**config.mk**
```make
export PLATFORM = ihp-sg13g2
export DESIGN_NAME = theta_episode_replay
export DESIGN_NICKNAME = d
export VERILOG_FILES = /design/src/rtl/theta_episode_replay.sv
export SDC_FILE = /design/constraint.sdc
export NUM_CORES = 1
export LEC_CHECK = 0
export ABC_CLOCK_PERIOD_IN_PS = 2200
export BUFFER_PORTS_ARGS = -buffer_cell sg13g2_buf_1
export CORE_MARGIN = 20
export CORE_UTILIZATION = 57
export CTS_BUF_LIST = sg13g2_buf_4 sg13g2_buf_8
export DETAILED_ROUTE_END_ITERATION = 7
export GPL_TIMING_DRIVEN = 0
export PLACE_DENSITY = 0.92
export SYNTH_ARGS = -nofsm -noshare
export SYNTH_HDL_FRONTEND = slang
export SYNTH_SLANG_ARGS = --single-unit
```
**constraint.sdc**
```tcl
create_clock -name clk -period 2.2 [get_ports clk]
set_input_delay 0 -clock clk [delete_from_list [all_inputs] [get_ports clk]]
set_output_delay 0 -clock clk [all_outputs]
set_load 0.005 [all_outputs]
```
**src/rtl/theta_episode_replay.sv**
```systemverilog
// Episode ring buffer with per-window topic vote and valid/ready replay stream.
// Optional build macro REPLAY_REVERSE_EN: replay runs newest->oldest instead of oldest->newest.
module theta_episode_replay #(
    parameter int DEPTH     = 8,
    parameter int AW        = 3,
    parameter int TOPIC_LEN = 5,
    parameter int STR_MIN   = 6
) (
    input  logic          clk,
    input  logic          rst,
    input  logic          theta_tick,
    input  logic          ep_valid,
    input  logic [2:0]    ep_winner,
    input  logic [3:0]    ep_strength,
    input  logic          explore_mode,
    input  logic          replay_req,
    output logic          replay_valid,
    input  logic          replay_ready,
    output logic [2:0]    replay_winner,
    output logic [3:0]    replay_strength,
    output logic          replay_last,
    output logic          busy,
    output logic [AW:0]   count,
    output logic          overflow,
    output logic          delta_tick_out,
    output logic [2:0]    topic_winner,
    output logic [2:0]    topic_strength,
    output logic          topic_valid
);

    localparam logic [AW:0] FULL_CNT  = (AW+1)'(DEPTH);
    localparam logic [2:0]  LAST_TH   = 3'(TOPIC_LEN - 1);
    localparam logic [2:0]  VALID_MIN = 3'((TOPIC_LEN + 1) / 2);
    localparam logic [3:0]  STR_THR   = 4'(STR_MIN);

    typedef enum logic [1:0] {
        IDLE,
        SNAP,
        STREAM
    } state_t;

    state_t state, state_next;

    logic [6:0]    mem [DEPTH];
    logic [AW-1:0] wr_ptr;
    logic [AW-1:0] rd_base;
    logic [AW-1:0] rd_ptr;
    logic [AW:0]   snap_n;
    logic [AW:0]   beat;
    logic [2:0]    th_cnt;
    logic [2:0]    vote     [8];
    logic [2:0]    vote_eff [8];
    logic [2:0]    best_idx;
    logic [2:0]    best_cnt;
    logic          capture;
    logic          full;
    logic          write_en;

    // A full buffer may only be overwritten while no snapshot is being replayed.
    always_comb begin
        capture  = theta_tick && ep_valid && !explore_mode && (ep_strength >= STR_THR);
        full     = (count == FULL_CNT);
        write_en = capture && (!full || (state == IDLE));
    end

    always_ff @(posedge clk) begin
        if (rst) begin
            wr_ptr   <= '0;
            rd_base  <= '0;
            count    <= '0;
            overflow <= 1'b0;
        end else begin
            overflow <= capture && full;
            if (write_en) begin
                wr_ptr <= wr_ptr + 1'b1;
                if (full) begin
                    rd_base <= rd_base + 1'b1;
                end else begin
                    count <= count + 1'b1;
                end
            end
        end
    end

    always_ff @(posedge clk) begin
        if (!rst && write_en) begin
            mem[wr_ptr] <= {ep_winner, ep_strength};
        end
    end

    always_comb begin
        state_next      = state;
        busy            = (state != IDLE);
        replay_valid    = 1'b0;
        replay_last     = 1'b0;
        replay_winner   = 3'd0;
        replay_strength = 4'd0;
        case (state)
            IDLE: begin
                if (replay_req && (count != '0)) begin
                    state_next = SNAP;
                end
            end
            SNAP: begin
                state_next = STREAM;
            end
            STREAM: begin
                replay_valid                     = 1'b1;
                replay_last                      = (beat == snap_n - 1'b1);
                {replay_winner, replay_strength} = mem[rd_ptr];
                if (replay_ready && replay_last) begin
                    state_next = IDLE;
                end
            end
            default: begin
                state_next = IDLE;
            end
        endcase
    end

    // Snapshot length and start point are frozen in SNAP so later captures never join this replay.
    always_ff @(posedge clk) begin
        if (rst) begin
            state  <= IDLE;
            snap_n <= '0;
            beat   <= '0;
            rd_ptr <= '0;
        end else begin
            state <= state_next;
            if (state == SNAP) begin
                snap_n <= count;
                beat   <= '0;
`ifdef REPLAY_REVERSE_EN
                rd_ptr <= rd_base + AW'(count - 1'b1);
`else
                rd_ptr <= rd_base;
`endif
            end else if ((state == STREAM) && replay_ready) begin
                beat <= beat + 1'b1;
`ifdef REPLAY_REVERSE_EN
                rd_ptr <= rd_ptr - 1'b1;
`else
                rd_ptr <= rd_ptr + 1'b1;
`endif
            end
        end
    end

    // Votes including the current tick; strict compare keeps the lowest index on ties.
    always_comb begin
        for (int i = 0; i < 8; i++) begin
            vote_eff[i] = vote[i] + {2'b00, (ep_valid && (ep_winner == 3'(i)))};
        end
        best_idx = 3'd0;
        best_cnt = vote_eff[0];
        for (int i = 1; i < 8; i++) begin
            if (vote_eff[i] > best_cnt) begin
                best_cnt = vote_eff[i];
                best_idx = 3'(i);
            end
        end
    end

    always_ff @(posedge clk) begin
        if (rst) begin
            th_cnt         <= '0;
            delta_tick_out <= 1'b0;
            topic_winner   <= '0;
            topic_strength <= '0;
            topic_valid    <= 1'b0;
            for (int i = 0; i < 8; i++) begin
                vote[i] <= '0;
            end
        end else begin
            delta_tick_out <= 1'b0;
            if (theta_tick) begin
                if (th_cnt == LAST_TH) begin
                    th_cnt         <= '0;
                    delta_tick_out <= 1'b1;
                    topic_winner   <= best_idx;
                    topic_strength <= best_cnt;
                    topic_valid    <= (best_cnt >= VALID_MIN);
                    for (int i = 0; i < 8; i++) begin
                        vote[i] <= '0;
                    end
                end else begin
                    th_cnt <= th_cnt + 1'b1;
                    for (int i = 0; i < 8; i++) begin
                        vote[i] <= vote_eff[i];
                    end
                end
            end
        end
    end

endmodule

```
Yosys cells after proc, flatten, opt, wreduce, memory -nomap -nowiden
Memories as Yosys holds them, arrays and structs flattened. A register that Yosys moved wholly into a read port is not among the register bits.
Index checks and enable logic that the tools add are counted.
Widths: inputs -> output; s select.

word-level totals
  output and inout port bits = 23
  memories = 2
  RAM bits = 80
  logic and storage cells = 155
  bits of input ports = 14
  register bits = 35

memories
  memory  words  width  rd ports  clocked after Yosys merged registers in  wr ports  line  text
  mem     8      7      1         1                                        1         44    logic [6:0] mem [DEPTH];
  vote    8      3      8         0                                        8         51    logic [2:0] vote [8];

cells by class
  bitwise operators = 17
  reduce and logical (&&, ||, !) cells = 31
  equality and inequality tests = 14
  order comparisons = 9
  muxes and demuxes = 54
  $add $sub $neg = 15

operators by type and width
  kind                 number
  $mux 3               35
  $add 3x1->3          8
  $gt 3x3->1           7
  $logic_and 1x1->1    17
  $or 1x1->1           16
  $eq 3x3->1 const B   5
  $mux 1               15
  $add 3x1->3 const B  4
  $add 4x1->4 const B  2
  $reduce_and 2->1     4
  $eq 3x2->1 const B   2
  $pmux 2 s3           1
  $eq 4x4->1           1
  $eq 4x4->1 const B   1
  $ge 4x3->1 const B   1
  $mux 2               2
  $mux 4               1
  $reduce_bool 2->1    2
  $reduce_bool 4->1    1
  $sub 4x1->4 const B  1
  $eq 3x1->1 const B   1
  $ge 3x2->1 const B   1
  $logic_not 1->1      3
  $logic_not 3->1      1
  other kinds (8)      8

Logic depth before layout (Yosys ltp)
Gate-level depths: netlist (run 1).

  word-level depth = 18
  depth in mapped cells = 18
  depth with buffers taken out = 13

Worst setup path before layout (run 1)
OpenSTA, ideal clock, no wires.

  path type = register to register
  start point = mem vote[0][1]
  end point = reg topic_winner[1]
  period minus slack after synthesis = 2134 ps
  stages on the path, launching flop included = 16
  data required time = 2066 ps
  path buffers = 3
  setup time = 134 ps
  arrival = 1999 ps
  slack = 66 ps
  cells stage by stage = dfrbpq_1 -> buf_2 -> and4_1 -> buf_2 -> xnor2_1 -> buf_2 -> nor4_1 -> nand3_1 -> nand4_1 -> a21oi_2 -> a21o_2 -> a221oi_1 -> o21ai_1 -> o21ai_1 -> nor2b_2 -> a221oi_1

RTL lines
  item                  line  text
  start, declared       51
  end signal, assigned  180   topic_winner <= best_idx;
  end, declared         26    output logic [2:0] topic_winner,

==> results of run 1 <==
==> power by group through the flow <==
stage	logic, mW	registers, mW	clock network [mW]
final	0.329	3.01	2.49
after floorplan	0.203	3.01	0
after detailed placement	0.273	3.02	0
after global placement	0.253	3.02	0
after CTS	0.297	3.00	2.43
after global routing	0.351	3.01	2.59
==> through the flow <==
step	setup TNS [ns]	util (%)	setup slack, ns	instances
finish	-1.60	73.0	-0.355	1169
global route	-2.04	73.0	-0.423	1169
CTS	-0.405	72.2	-0.113	1153
detailed placement	-3.18	64.1	-0.662	1034
global placement	-1.69	63.1	-0.372	1000
floorplan	0	-	0.0661	971
==> logic make-up after synthesis <==
kind of cell / share of synthesized area (%)
xor+xnor: 4.88
other cells: 0.0530
buf+inv: 6.42
compound gates: 13.9
flops: 42.3
mux: 12.3
simple gates: 20.2
==> state kept, by name, indices dropped and copies added, names as in the netlist, named ones only <==
register,count
mem,56
vote,24
beat,4
count,4
snap_n,4
rd_base,3
rd_ptr,3
th_cnt,3
topic_strength,3
topic_winner,3
wr_ptr,3
state,2
delta_tick_out,1
overflow,1
topic_valid,1
==> area by class of cell <==
cell class / instances / area, sq um / share of cell area, %
multi-input cells: 625 / 7090 / 41.6
flip-flops and latches: 118 / 5790 / 33.9
repair buffers: 147 / 1260 / 7.42
clock buffers: 49 / 1160 / 6.78
tie cells: 118 / 856 / 5.02
plain buffers: 75 / 695 / 4.08
inverters: 27 / 147 / 0.862
clock inverters: 10 / 54.4 / 0.319
==> synth_stat cells (all sizes together) <==
cell / count / share of area, %
inv: 27 / 1.1
nand3b: 8 / 0.74
nand3: 23 / 1.5
or4: 3 / 0.32
or3: 3 / 0.28
dfrbpq: 118 / 42
and4: 5 / 0.53
nor2b: 10 / 0.74
nor3: 29 / 2.2
nand2: 90 / 4.8
and3: 4 / 0.37
o21ai: 74 / 4.9
a22oi: 16 / 1.3
nor2: 81 / 4.3
tiehi: 1 / 0.053
mux4: 14 / 3.9
nor4: 5 / 0.40
a21o: 26 / 2.4
nand2b: 25 / 1.7
xor2: 18 / 1.9
and2: 10 / 0.66
xnor2: 28 / 3.0
nand4: 11 / 0.88
a21oi: 47 / 3.2
a221oi: 20 / 2.1
mux2: 63 / 8.4
or2: 12 / 0.80
buf: 83 / 5.3
==> worst reg2reg max path: cells and delay by family (launching register included) <==
kind,cells,stage delay (ns)
flops,1,0.20
compound gates,9,1.25
simple gates,2,0.20
buf+inv,6,0.59
mux,1,0.19
==> per-layer routing <==
metal	part of all wire (%)	up-vias	wire length (um)
Metal5	0.47	-	171
Metal4	16	31	5670
Metal3	35	804	12900
Metal2	49	3811	17800
Metal1	-	3588	-
==> worst max-delay path by stage <==
stage	from	slack [ns]	depth (start not counted)	end
6_report	vote[0][1]	-0.35	18	topic_winner[1]
5_1_grt	vote[0][1]	-0.42	17	topic_winner[1]
4_1_cts	vote[0][0]	-0.11	16	topic_winner[0]
3_5_place_dp	vote[0][4]	-0.66	16	topic_winner[0]
3_3_place_gp	ep_valid	-0.37	16	topic_winner[0]
2_1_floorplan	vote[0][1]	0.07	15	topic_winner[1]
==> repair_timing <==
action	in CTS	in global routing
pin swaps	47	36
hold endpoints to repair	7	0
endpoints found under the setup margin	7	54
hold buffers	7	0
resized for setup	34	18
setup buffers	59	19
==> impl_table.tex, run 1 <==
\begin{tabular}{lr}
\hline
Metric & Value \\
\hline
\multicolumn{2}{l}{\textbf{Run status}} \\
\quad Run status & finished, violations left \\
\quad Failing checks & max-fanout violations, negative setup slack \\
\multicolumn{2}{l}{\textbf{Synthesis}} \\
\quad Number of warning messages in the yosys log & 1 \\
\quad Sequential area share after synthesis & between 40\% and 50\% \\
\quad Synth Area per Inst & $\sim$16 sq um \\
\quad Count of state elements after synthesis & between 100 and 150 \\
\quad Synth unique cells & 36 \\
\quad Post-Syn Area & $\sim$14000 sq um \\
\quad Number of cells produced by synthesis & about 850 \\
\multicolumn{2}{l}{\textbf{Pwr}} \\
\quad Power share of the sequential group & 51.6\% \\
\quad Proportion of power drawn by combinational gates & under 10\% \\
\quad Power density relative to cell area & approximately 340 nW/um\^{}2 \\
\quad Clock group share of total power & between 40\% and 50\% \\
\quad Switch Pwr & around 1.1 mW \\
\quad Max VDD drop & 4830 uV \\
\quad Leakage power figure & roughly 540 nW \\
\quad Power Internal & 4.75 mW \\
\quad Switching part of the total power & 18.4\% \\
\quad Overall power after layout & around 5.8 mW \\
\multicolumn{2}{l}{\textbf{Global route}} \\
\quad Number of antenna violations at the first check in global routing & 0 \\
\quad Metal3 Usage GRT & between 15 and 20\% \\
\quad Wire length of the first global-routing pass & around 55 mm \\
\quad Fraction of Metal4 tracks used by global routing & under 10\% \\
\quad Overall track demand over capacity in global routing & 12.5\% \\
\quad Number of global-route vias before repair & about 7600 \\
\quad Most crowded layer after global routing & Metal2 \\
\quad Total congestion overflow & 0 \\
\quad Largest net degree at the start of global routing & 17 \\
\quad Grt Metal2 use & 33.7\% \\
\multicolumn{2}{l}{\textbf{STA}} \\
\quad Tightest hold margin & a little under 0.03 ns \\
\quad Minimum clock period after layout & approximately 2.6 ns \\
\quad Number of hold violations in the final report & 0 \\
\quad Worst Skew & around 0.0072 ns \\
\quad Worst Max-Slew Pin Slew & roughly 0.52 ns \\
\quad Final setup violation count & 5 \\
\quad Part of the cycle the worst path needs & 116\% \\
\quad Slew HR & $\sim$79\% \\
\quad Pins over their fanout limit & 1 \\
\quad Smallest setup slack after layout & -0.355 ns \\
\quad Maximum clock rate & roughly 390 MHz \\
\quad Slew Limit Fails & 0 \\
\quad RSZ-0062 raised after global routing & yes \\
\multicolumn{2}{l}{\textbf{Route}} \\
\quad Routed wirelength normalized by instance count & about 31 um \\
\quad Number of violations reported at the end of detailed-routing iteration 0 & 831 \\
\quad Overall via count from detail\_route & just over 8000 \\
\quad DR vias/cell & slightly above 7 \\
\quad Final wirelength & 36.5 mm \\
\quad Routed Antenna Nets & 0 \\
\quad Number of remaining DRC errors & 0 \\
\quad Router iterations before antenna repair & 5 \\
\multicolumn{2}{l}{\textbf{Setup path}} \\
\quad Crit path launch type & flip-flop \\
\quad Worst r2r src & vote[0][1] \\
\quad Worst Path Class, Setup & flip-flop to flip-flop \\
\quad Signal arrival time at the worst endpoint & between 2 and 3 ns \\
\quad Crit path buf inv count & 6 \\
\quad Highest-delay cell along the critical path & a221oi\_1 \\
\quad Required time of the worst setup path & between 2 and 2.5 ns \\
\quad Cells traversed along the worst timing path & buf\_8, and4\_1, buf\_8, buf\_1, mux2\_1, a21oi\_2, buf\_1, o21ai\_1, a21o\_1, a221oi\_1, o21ai\_1, buf\_1, o21ai\_1, buf\_2, nor2\_1, a21o\_2, o21ai\_1, a221oi\_1 \\
\quad Endpoint of the worst-slack reg-to-reg timing path & topic\_winner[1] \\
\quad Top delay family on crit path & compound AO/OA/AOI/OAI gates \\
\quad Register-to-register setup slack & -0.35 ns \\
\quad CP Capture Type & flip-flop \\
\quad Top fanout value on the critical path & 7 \\
\quad Peak per-stage delay on the critical path & 0.22 ns \\
\quad R2R depth & 18 \\
\quad Most repeated library cell on the critical path & o21ai\_1 \\
\multicolumn{2}{l}{\textbf{Clock network}} \\
\quad CTS buffer count & just under 50 \\
\quad CTS root buf & buf\_8 \\
\quad Clock latency reported for the late side of the worst-skew pair & 0.30 ns \\
\quad Worst-path clk slew & 0.03 ns \\
\quad Maximum clock path buffer count & 3 \\
\quad Sink count of the clock tree & 118 \\
\quad CTS H-Tree Depth & 5 \\
\quad CTS tree & done \\
\multicolumn{2}{l}{\textbf{Floorplan}} \\
\quad I/O pin count & 37 \\
\quad Placement Rows & 40 \\
\quad Tapcell count & 0 \\
\quad Floorplan core area & 23400 sq um \\
\quad Width of the chip & approximately 200 um \\
\quad Floorplan die area & about 38000 sq um \\
\quad Height of the die & approximately 200 um \\
\quad Starting utilization of the core area & 58.5\% \\
\multicolumn{2}{l}{\textbf{Layout}} \\
\quad Most frequent cells in the layout & 172 x buf\_1, 118 x tiehi, 114 x dfrbpq\_1 \\
\quad Growth of design area from synthesis to finish & 24.6\% \\
\quad Share of final-layout standard cells stronger than drive strength 1 & between 10\% and 20\% \\
\quad \# diodes & 0 \\
\quad Filler instances & 893 \\
\quad Number of nets in the layout & $\sim$1200 \\
\quad Final cell area excluding filler cells & roughly 17000 sq um \\
\quad Leading cell type in the layout, fill and taps excluded & buf\_1 \\
\multicolumn{2}{l}{\textbf{Worst hold path}} \\
\quad Hold Crit Depth & 3 \\
\quad End of the worst hold path & mem[0][6] \\
\quad Hold\_sp & ep\_winner[2] \\
\quad Kind of path behind the tightest hold check & input pin to flip-flop \\
\multicolumn{2}{l}{\textbf{Run}} \\
\quad Number of max-capacitance violations reported & 0 \\
\multicolumn{2}{l}{\textbf{Place}} \\
\quad Number of port buffers & 29 \\
\quad GPL Wtd Cong & between 0.5 and 0.6 \\
\quad Dpl cell area & roughly 15000 sq um \\
\quad Hpwl dp & between 20 and 25 mm \\
\hline
\end{tabular}
Power figures use the tool's default switching activity.
==> run 2, diff against run 1 <==
--- a/config.mk
+++ b/config.mk
@@ -5,10 +5,11 @@
 export SDC_FILE = /design/constraint.sdc
 export NUM_CORES = 1
 export LEC_CHECK = 0
+export ABC_AREA = 1
 export ABC_CLOCK_PERIOD_IN_PS = 2200
 export BUFFER_PORTS_ARGS = -buffer_cell sg13g2_buf_1
 export CORE_MARGIN = 20
-export CORE_UTILIZATION = 57
+export CORE_UTILIZATION = 56
 export CTS_BUF_LIST = sg13g2_buf_4 sg13g2_buf_8
 export DETAILED_ROUTE_END_ITERATION = 7
 export GPL_TIMING_DRIVEN = 0
==> run 2 against run 1 <==
The run still ends with max-fanout violations, negative setup slack unresolved. Combinational power down 2%. Clock skew up 0.0011 ns. Sequential cell count unchanged. Critical endpoint is now topic_valid. Die area down 10%. Worst hold slack better by 0.018 ns. Final cell count up 1.7%.
==> impl_table.tex, run 2 <==
\begin{tabular}{lr}
\hline
Metric & Value \\
\hline
\multicolumn{2}{l}{\textbf{Layout}} \\
\quad \# diodes & 0 (unchanged) \\
\quad Growth of design area from synthesis to finish & 30.8\% (was 24.6\%) \\
\quad Most frequent cells in the layout & 210 x buf\_1, 148 x nand2\_1, 129 x o21ai\_1 (was 172 x buf\_1, 118 x tiehi, 114 x dfrbpq\_1) \\
\quad Multi-input logic area & 5260 sq um (was 7090 sq um) \\
\quad Number of nets in the layout & 1194 (was 1175) \\
\quad Flip-flop count of the largest register after layout & 56 (unchanged) \\
\quad Share of final-layout standard cells stronger than drive strength 1 & 10.8\% (was 10.7\%) \\
\quad Filler instances & 757 (was 893) \\
\quad Area taken by flip-flops and latches & 5790 sq um (about the same) \\
\quad Leading cell type in the layout, fill and taps excluded & buf\_1 (unchanged) \\
\quad Fin util & 76.1\% (was 73.0\%) \\
\quad Final cell area excluding filler cells & 15300 sq um (was 17000 sq um) \\
\quad Most flops, register & mem (unchanged) \\
\quad Biggest registers after layout & mem (56), vote (24) (unchanged) \\
\multicolumn{2}{l}{\textbf{STA}} \\
\quad Part of the cycle the worst path needs & 172\% (was 116\%) \\
\quad RSZ-0062 raised after global routing & yes (unchanged) \\
\quad Maximum clock rate & 265 MHz (was 391 MHz) \\
\quad Final setup TNS & -9.30 ns (was -1.60 ns) \\
\quad Worst Max-Slew Pin Slew & 0.426 ns (was 0.525 ns) \\
\quad Worst Skew & 0.00834 ns (was 0.00722 ns) \\
\quad Minimum clock period after layout & 3.77 ns (was 2.55 ns) \\
\quad Slew Limit Fails & 0 (unchanged) \\
\quad Smallest setup slack after layout & -1.57 ns (was -0.355 ns) \\
\quad Tightest hold margin & 0.0476 ns (was 0.0293 ns) \\
\quad Number of hold violations in the final report & 0 (unchanged) \\
\quad Slew HR & 83.0\% (was 79.1\%) \\
\quad Pins over their fanout limit & 1 (unchanged) \\
\quad Final setup violation count & 6 (was 5) \\
\multicolumn{2}{l}{\textbf{Route}} \\
\quad Router iterations before antenna repair & 5 (unchanged) \\
\quad Number of violations reported at the end of detailed-routing iteration 0 & 575 (was 831) \\
\quad Overall via count from detail\_route & 7341 (was 8234) \\
\quad Final wirelength & 30.8 mm (was 36.5 mm) \\
\quad Number of remaining DRC errors & 0 (unchanged) \\
\quad DR vias/cell & 6.17 (was 7.04) \\
\quad Routed wirelength normalized by instance count & 25.9 um (was 31.3 um) \\
\quad Routed Antenna Nets & 0 (unchanged) \\
\multicolumn{2}{l}{\textbf{Synthesis}} \\
\quad Proportion of netlist area held by the largest area contributor & 49.4\% (was 42.3\%) \\
\quad Top cells by area, synth & dfrbpq\_1 49\%, o21ai\_1 10\%, nand2\_1 9.9\%, inv\_1 4.2\%, nor2\_1 3.9\% (was dfrbpq\_1 42\%, mux2\_1 8.4\%, o21ai\_1 4.9\%, nand2\_1 4.8\%, nor2\_1 4.2\%) \\
\quad Post-Syn Area & 11700 sq um (was 13700 sq um) \\
\quad Synth Area per Inst & 14.2 sq um (was 16.0 sq um) \\
\quad Synth unique cells & 27 (was 36) \\
\quad Sequential area share after synthesis & 49.4\% (was 42.3\%) \\
\quad Number of warning messages in the yosys log & 1 (unchanged) \\
\quad Most numerous cell in the Yosys netlist & nand2\_1 (was dfrbpq\_1) \\
\quad Flip-flop cell with the highest count after synthesis & dfrbpq\_1 (unchanged) \\
\quad Count of state elements after synthesis & 118 (unchanged) \\
\quad Dominant cell type by area after synthesis & dfrbpq\_1 (unchanged) \\
\quad Number of cells produced by synthesis & 824 (was 854) \\
\quad Commonest cells post-synth & 160 x nand2\_1, 129 x o21ai\_1, 118 x dfrbpq\_1 (was 118 x dfrbpq\_1, 90 x nand2\_1, 79 x nor2\_1) \\
\multicolumn{2}{l}{\textbf{Floorplan}} \\
\quad I/O pin count & 37 (unchanged) \\
\quad Placement Rows & 37 (was 40) \\
\quad Width of the chip & 185 um (was 195 um) \\
\quad Tapcell count & 0 (unchanged) \\
\quad Height of the die & 185 um (was 195 um) \\
\quad Floorplan die area & 34100 sq um (was 38000 sq um) \\
\quad Starting utilization of the core area & 58.2\% (was 58.5\%) \\
\quad Floorplan core area & 20100 sq um (was 23400 sq um) \\
\multicolumn{2}{l}{\textbf{Clock network}} \\
\quad CTS H-Tree Depth & 5 (unchanged) \\
\quad Maximum clock path buffer count & 3 (unchanged) \\
\quad Sink count of the clock tree & 118 (unchanged) \\
\quad CTS buffer count & 49 (unchanged) \\
\quad CTS root buf & buf\_8 (unchanged) \\
\quad Worst-path clk slew & 0.03 ns (about the same) \\
\quad CTS tree & done (unchanged) \\
\quad Clock latency reported for the late side of the worst-skew pair & 0.30 ns (about the same) \\
\multicolumn{2}{l}{\textbf{Global route}} \\
\quad Fraction of Metal4 tracks used by global routing & 4.05\% (was 2.92\%) \\
\quad Total congestion overflow & 0 (unchanged) \\
\quad Wire length of the first global-routing pass & 47.2 mm (was 54.6 mm) \\
\quad Number of global-route vias before repair & 6919 (was 7554) \\
\quad Most crowded layer after global routing & Metal2 (unchanged) \\
\quad Overall track demand over capacity in global routing & 12.2\% (was 12.5\%) \\
\quad Metal3 Usage GRT & 15.2\% (was 16.0\%) \\
\quad Grt Metal2 use & 32.1\% (was 33.7\%) \\
\quad Number of antenna violations at the first check in global routing & 0 (unchanged) \\
\quad Largest net degree at the start of global routing & 17 (unchanged) \\
\multicolumn{2}{l}{\textbf{Setup path}} \\
\quad Signal arrival time at the worst endpoint & 3.94 ns (was 2.72 ns) \\
\quad Peak per-stage delay on the critical path & 0.21 ns (was 0.22 ns) \\
\quad Crit path launch type & flip-flop (unchanged) \\
\quad Highest-delay cell along the critical path & dfrbpq\_2 (was a221oi\_1) \\
\quad CP Capture Type & flip-flop (unchanged) \\
\quad Most repeated library cell on the critical path & nand2\_2 (was o21ai\_1) \\
\quad Top fanout value on the critical path & 6 (was 7) \\
\quad Start point of the critical path & vote[0][3] (was vote[0][1]) \\
\quad Worst Path Class, Setup & flip-flop to flip-flop (unchanged) \\
\quad Required time of the worst setup path & 2.37 ns (was 2.36 ns) \\
\quad Worst r2r src & vote[0][3] (was vote[0][1]) \\
\multicolumn{2}{l}{\textbf{Place}} \\
\quad Place WS & -1.32 ns (was -0.662 ns) \\
\quad Hpwl dp & 16.8 mm (was 20.6 mm) \\
\quad Dpl cell area & 13100 sq um (was 15000 sq um) \\
\quad GPL Wtd Cong & 0.474 (was 0.501) \\
\quad Number of port buffers & 34 (was 29) \\
\multicolumn{2}{l}{\textbf{Pwr}} \\
\quad Max VDD drop & 13700 uV (was 4830 uV) \\
\quad Power density relative to cell area & 378 nW/um\^{}2 (was 342 nW/um\^{}2) \\
\quad Leakage power figure & 421 nW (was 536 nW) \\
\multicolumn{2}{l}{\textbf{Run}} \\
\quad Number of max-capacitance violations reported & 0 (unchanged) \\
\multicolumn{2}{l}{\textbf{Run status}} \\
\quad Run status & finished, violations left (unchanged) \\
\quad Failing checks & max-fanout violations, negative setup slack (unchanged) \\
\multicolumn{2}{l}{\textbf{Worst hold path}} \\
\quad Kind of path behind the tightest hold check & input pin to flip-flop (unchanged) \\
\quad Hold\_sp & replay\_ready (was ep\_winner[2]) \\
\hline
\end{tabular}
==> run 2: changes by cell type after synthesis, sizes merged, moves of 21 or more <==
cell	delta
nand3	+25
mux2	-55
buf	-49
nand2	+102
inv	+66
a21o	-21
o21ai	+55
==> run 2: metal layers <==
layer	wire, um	share of wire (%)
Metal5	108	0.35
Metal4	5100	17
Metal3	10800	35
Metal2	14700	48
==> run 2: cell families after synthesis <==
kind of cell | Yosys count | synth area share, %
XOR/XNOR | 22 | 2.73
other | 1 | 0.0620
flip-flops | 118 | 49.4
multiplexers | 8 | 1.24
AO/OA/AOI/OAI | 188 | 15.0
AND/OR/NAND/NOR | 360 | 25.1
buffers and inverters | 127 | 6.49
==> run 2: worst paths after layout <==
kind / endpoint / slack, ns / cells past startpoint
max: topic_valid / -1.57 / 41
min: state[1] / 0.05 / 4
max reg2reg: topic_valid / -1.57 / 41
min reg2reg: mem[5][5] / 0.29 / 2
==> run 2: report_power, final <==
part	switching [mW]	internal [mW]
combinational	0.210	0.111
clock	0.827	1.64
sequential	0.0215	2.98
==> run 2: area by class of cell <==
cell class	instances	area share [%]
inverters	93	3.38
clock inverters	11	0.391
tie cells	118	5.59
flip-flops and latches	118	37.8
clock buffers	49	7.54
plain buffers	34	1.61
multi-input cells	578	34.3
repair buffers	188	9.37
==> run 2: critical path, delay by kind of cell (launching register included) <==
kind,cells,cell delay [ns]
AND/OR/NAND/NOR,34,2.79
AO/OA/AOI/OAI,2,0.15
buffers and inverters,5,0.49
flip-flops,1,0.21
==> run 2: timing repair <==
| action | 4_1_cts | 5_1_grt |
|---|---|---|
| hold endpoints to repair | 7 | 0 |
| setup buffers | 113 | 11 |
| hold buffers | 6 | 0 |
| gates resized for setup | 11 | 16 |
| setup endpoints to repair | 6 | 6 |
| pin swaps | 16 | 26 |
==> run 2: stage by stage <==
stage / cells / power [mW]
6_report: 1189 / 5.79
2_1_floorplan: 941 / 3.18
4_1_cts: 1186 / 5.71
3_3_place_gp: 975 / 3.23
5_1_grt: 1189 / 5.93
3_5_place_dp: 1008 / 3.25
==> run 3, diff against run 2 <==
--- a/config.mk
+++ b/config.mk
@@ -13,6 +13,7 @@
 export CTS_BUF_LIST = sg13g2_buf_4 sg13g2_buf_8
 export DETAILED_ROUTE_END_ITERATION = 7
 export GPL_TIMING_DRIVEN = 0
+export HOLD_SLACK_MARGIN = 0.15
 export PLACE_DENSITY = 0.92
 export SYNTH_ARGS = -nofsm -noshare
 export SYNTH_HDL_FRONTEND = slang
==> run 3 against run 2 <==
The flow still finishes with violations (max-fanout violations, negative setup slack). Register-to-register slack gained 0.03 ns. Wire length grew 14%. Final cell count grew 1.3%. Non-clock buffer count grew 15. Die area is the same. Count of clock-buffer cells in the layout is the same. Critical path type unchanged. Critical endpoint is now topic_strength[1]. Largest power group unchanged.
==> impl_table.tex, run 3 (synthesis results as in run 2) <==
\begin{tabular}{lr}
\hline
Metric & Value \\
\hline
\multicolumn{2}{l}{\textbf{Route}} \\
\quad Routed Antenna Nets & 0 (unchanged) \\
\quad Routed wirelength normalized by instance count & 29.2 um (was 25.9 um) \\
\quad DR vias/cell & 6.52 (was 6.17) \\
\quad Final wirelength & 35.2 mm (was 30.8 mm) \\
\quad Routed Metal4 length & 7.35 mm (was 5.10 mm) \\
\quad Highest signal layer in the routed design & Metal5 (unchanged) \\
\quad Router iterations before antenna repair & 5 (unchanged) \\
\quad Number of remaining DRC errors & 0 (unchanged) \\
\quad Wire length the detailed router placed on Metal2 & 15.8 mm (was 14.7 mm) \\
\quad Amount of wire on Metal3 after detailed routing & 11.9 mm (was 10.8 mm) \\
\quad Overall via count from detail\_route & 7851 (was 7341) \\
\quad Number of violations reported at the end of detailed-routing iteration 0 & 769 (was 575) \\
\multicolumn{2}{l}{\textbf{Layout}} \\
\quad Final non-filler cell total & 1204 (was 1189) \\
\quad Share of final-layout standard cells stronger than drive strength 1 & 11.2\% (was 10.8\%) \\
\quad Most flops, register & mem (unchanged) \\
\quad Growth of design area from synthesis to finish & 32.8\% (was 30.8\%) \\
\quad Flip-flop count of the largest register after layout & 56 (unchanged) \\
\quad Leading cell type in the layout, fill and taps excluded & buf\_1 (unchanged) \\
\quad Final cell area excluding filler cells & 15600 sq um (was 15300 sq um) \\
\quad \# diodes & 0 (unchanged) \\
\quad Number of nets in the layout & 1209 (was 1194) \\
\quad Most frequent cells in the layout & 214 x buf\_1, 148 x nand2\_1, 129 x o21ai\_1 (was 210 x buf\_1, 148 x nand2\_1, 129 x o21ai\_1) \\
\quad Biggest registers after layout & mem (56), vote (24) (unchanged) \\
\quad Filler instances & 719 (was 757) \\
\multicolumn{2}{l}{\textbf{STA}} \\
\quad Part of the cycle the worst path needs & 170\% (was 172\%) \\
\quad Final setup violation count & 6 (unchanged) \\
\quad RSZ-0062 raised after global routing & yes (unchanged) \\
\quad Worst Skew & 0.00991 ns (was 0.00834 ns) \\
\quad Maximum clock rate & 267 MHz (was 265 MHz) \\
\quad Slew HR & 84.3\% (was 83.0\%) \\
\quad Slew Limit Fails & 0 (unchanged) \\
\quad Smallest setup slack after layout & -1.54 ns (was -1.57 ns) \\
\quad Minimum clock period after layout & 3.74 ns (was 3.77 ns) \\
\quad Pins over their fanout limit & 1 (unchanged) \\
\quad Number of hold violations in the final report & 0 (unchanged) \\
\quad Worst Max-Slew Pin Slew & 0.394 ns (was 0.426 ns) \\
\quad Tightest hold margin & 0.162 ns (was 0.0476 ns) \\
\multicolumn{2}{l}{\textbf{Global route}} \\
\quad Overall track demand over capacity in global routing & 13.7\% (was 12.2\%) \\
\quad Largest net degree at the start of global routing & 17 (unchanged) \\
\quad Total congestion overflow & 0 (unchanged) \\
\quad Wire length of the first global-routing pass & 52.4 mm (was 47.2 mm) \\
\quad Number of antenna violations at the first check in global routing & 0 (unchanged) \\
\quad Number of global-route vias before repair & 7343 (was 6919) \\
\multicolumn{2}{l}{\textbf{Place}} \\
\quad Number of port buffers & 34 (unchanged) \\
\quad Number of placed instances with taps included & 1008 (unchanged) \\
\quad Dpl cell area & 13100 sq um (unchanged) \\
\quad GPL Wtd Cong & 0.474 (unchanged) \\
\quad Hpwl dp & 16.8 mm (unchanged) \\
\quad Place WS & -1.32 ns (unchanged) \\
\multicolumn{2}{l}{\textbf{Setup path}} \\
\quad CP Capture Type & flip-flop (unchanged) \\
\quad Highest-delay cell along the critical path & dfrbpq\_2 (unchanged) \\
\quad Critical path depth in cells & 39 (was 41) \\
\quad Signal arrival time at the worst endpoint & 3.92 ns (was 3.94 ns) \\
\quad Worst Path Class, Setup & flip-flop to flip-flop (unchanged) \\
\quad R2R depth & 39 (was 41) \\
\quad Peak per-stage delay on the critical path & 0.21 ns (about the same) \\
\quad Top delay family on crit path & simple AND/OR/NAND/NOR gates (unchanged) \\
\quad Register-to-register setup slack & -1.54 ns (was -1.57 ns) \\
\quad Required time of the worst setup path & 2.38 ns (was 2.37 ns) \\
\quad Most repeated library cell on the critical path & nand2\_2 (unchanged) \\
\quad Crit path launch type & flip-flop (unchanged) \\
\quad Crit path buf inv count & 4 (was 5) \\
\quad Top fanout value on the critical path & 6 (unchanged) \\
\multicolumn{2}{l}{\textbf{Pwr}} \\
\quad Leakage power figure & 414 nW (was 421 nW) \\
\quad Power density relative to cell area & 377 nW/um\^{}2 (was 378 nW/um\^{}2) \\
\quad Max VDD drop & 9970 uV (was 13700 uV) \\
\multicolumn{2}{l}{\textbf{Clock network}} \\
\quad Clock latency reported for the late side of the worst-skew pair & 0.31 ns (was 0.30 ns) \\
\quad Maximum clock path buffer count & 3 (unchanged) \\
\quad CTS buffer count & 49 (unchanged) \\
\quad CTS H-Tree Depth & 5 (unchanged) \\
\quad CTS tree & done (unchanged) \\
\quad Worst-path clk slew & 0.02 ns (was 0.03 ns) \\
\quad Sink count of the clock tree & 118 (unchanged) \\
\quad CTS root buf & buf\_8 (unchanged) \\
\multicolumn{2}{l}{\textbf{Run}} \\
\quad Number of max-capacitance violations reported & 0 (unchanged) \\
\multicolumn{2}{l}{\textbf{Floorplan}} \\
\quad Floorplan die area & 34100 sq um (unchanged) \\
\quad I/O pin count & 37 (unchanged) \\
\quad Height of the die & 185 um (unchanged) \\
\quad Placement Rows & 37 (unchanged) \\
\quad Width of the chip & 185 um (unchanged) \\
\quad Floorplan core area & 20100 sq um (unchanged) \\
\quad Starting utilization of the core area & 58.2\% (unchanged) \\
\quad Tapcell count & 0 (unchanged) \\
\multicolumn{2}{l}{\textbf{Worst hold path}} \\
\quad Hold Crit Depth & 7 (was 4) \\
\quad Kind of path behind the tightest hold check & input pin to flip-flop (unchanged) \\
\multicolumn{2}{l}{\textbf{Run status}} \\
\quad Run status & finished, violations left (unchanged) \\
\quad Failing checks & max-fanout violations, negative setup slack (unchanged) \\
\hline
\end{tabular}
run 3: changes by cell type in the layout (fill, tap and decap cells not counted), moves of 2 or more:
cell	previous run	this run
nor3_2	0	2
dlygate4sd3_1	6	16
buf_1	210	214
nor3_1	25	23
run 3: per-layer routing:
| layer | vias up | track usage (%) |
|---|---|---|
| Metal5 | - | 0.124 |
| Metal3 | 896 | 16.5 |
| Metal2 | 3498 | 35.6 |
| Metal4 | 36 | 5.66 |
| Metal1 | 3421 | - |
run 3: worst register-to-register path, delay by kind of cell (launching register included):
family,cells,stage delay [ns]
buf+inv,4,0.36
xor+xnor,1,0.17
flops,1,0.21
simple gates,33,2.69
mux,1,0.19
run 3: timing repair:
item | 4_1_cts | 5_1_grt
endpoints found under the hold margin | 44 | 0
pin swaps | 16 | 29
gates resized for setup | 11 | 23
hold buffers | 16 | 0
setup buffers | 113 | 17
endpoints found under the setup margin | 6 | 20
run 3: report_power, final:
group	switching, mW	internal, mW
Clock	0.862	1.64
Sequential	0.0253	2.98
Combinational	0.225	0.121
Total	1.11	4.74
run 3: path summary, 6_finish.rpt:
check,start,endpoint
worst max-delay path,vote[0][3],topic_strength[1]
worst min-delay path,ep_valid,count[0]
worst max register to register,vote[0][3],topic_strength[1]
worst min register to register,mem[2][4],mem[2][4]
run 3: final cells by class:
cell class | count | area, sq um | share of cell area (%)
clock buffer | 49 | 1160 | 7.43
buffer | 33 | 240 | 1.54
timing repair buffer | 204 | 1650 | 10.6
inverter | 93 | 519 | 3.34
tie | 118 | 856 | 5.51
sequential | 118 | 5790 | 37.2
multi-input combinational | 578 | 5290 | 34.0
clock inverter | 11 | 59.9 | 0.385
run 3: stage by stage:
step | util (%) | power [mW] | setup TNS, ns
2_1_floorplan | - | 3.18 | -3.62
3_3_place_gp | 63.7 | 3.23 | -5.85
3_5_place_dp | 64.9 | 3.25 | -7.79
4_1_cts | 76.5 | 5.72 | -5.41
5_1_grt | 77.2 | 5.97 | -10.04
6_report | 77.2 | 5.86 | -9.14
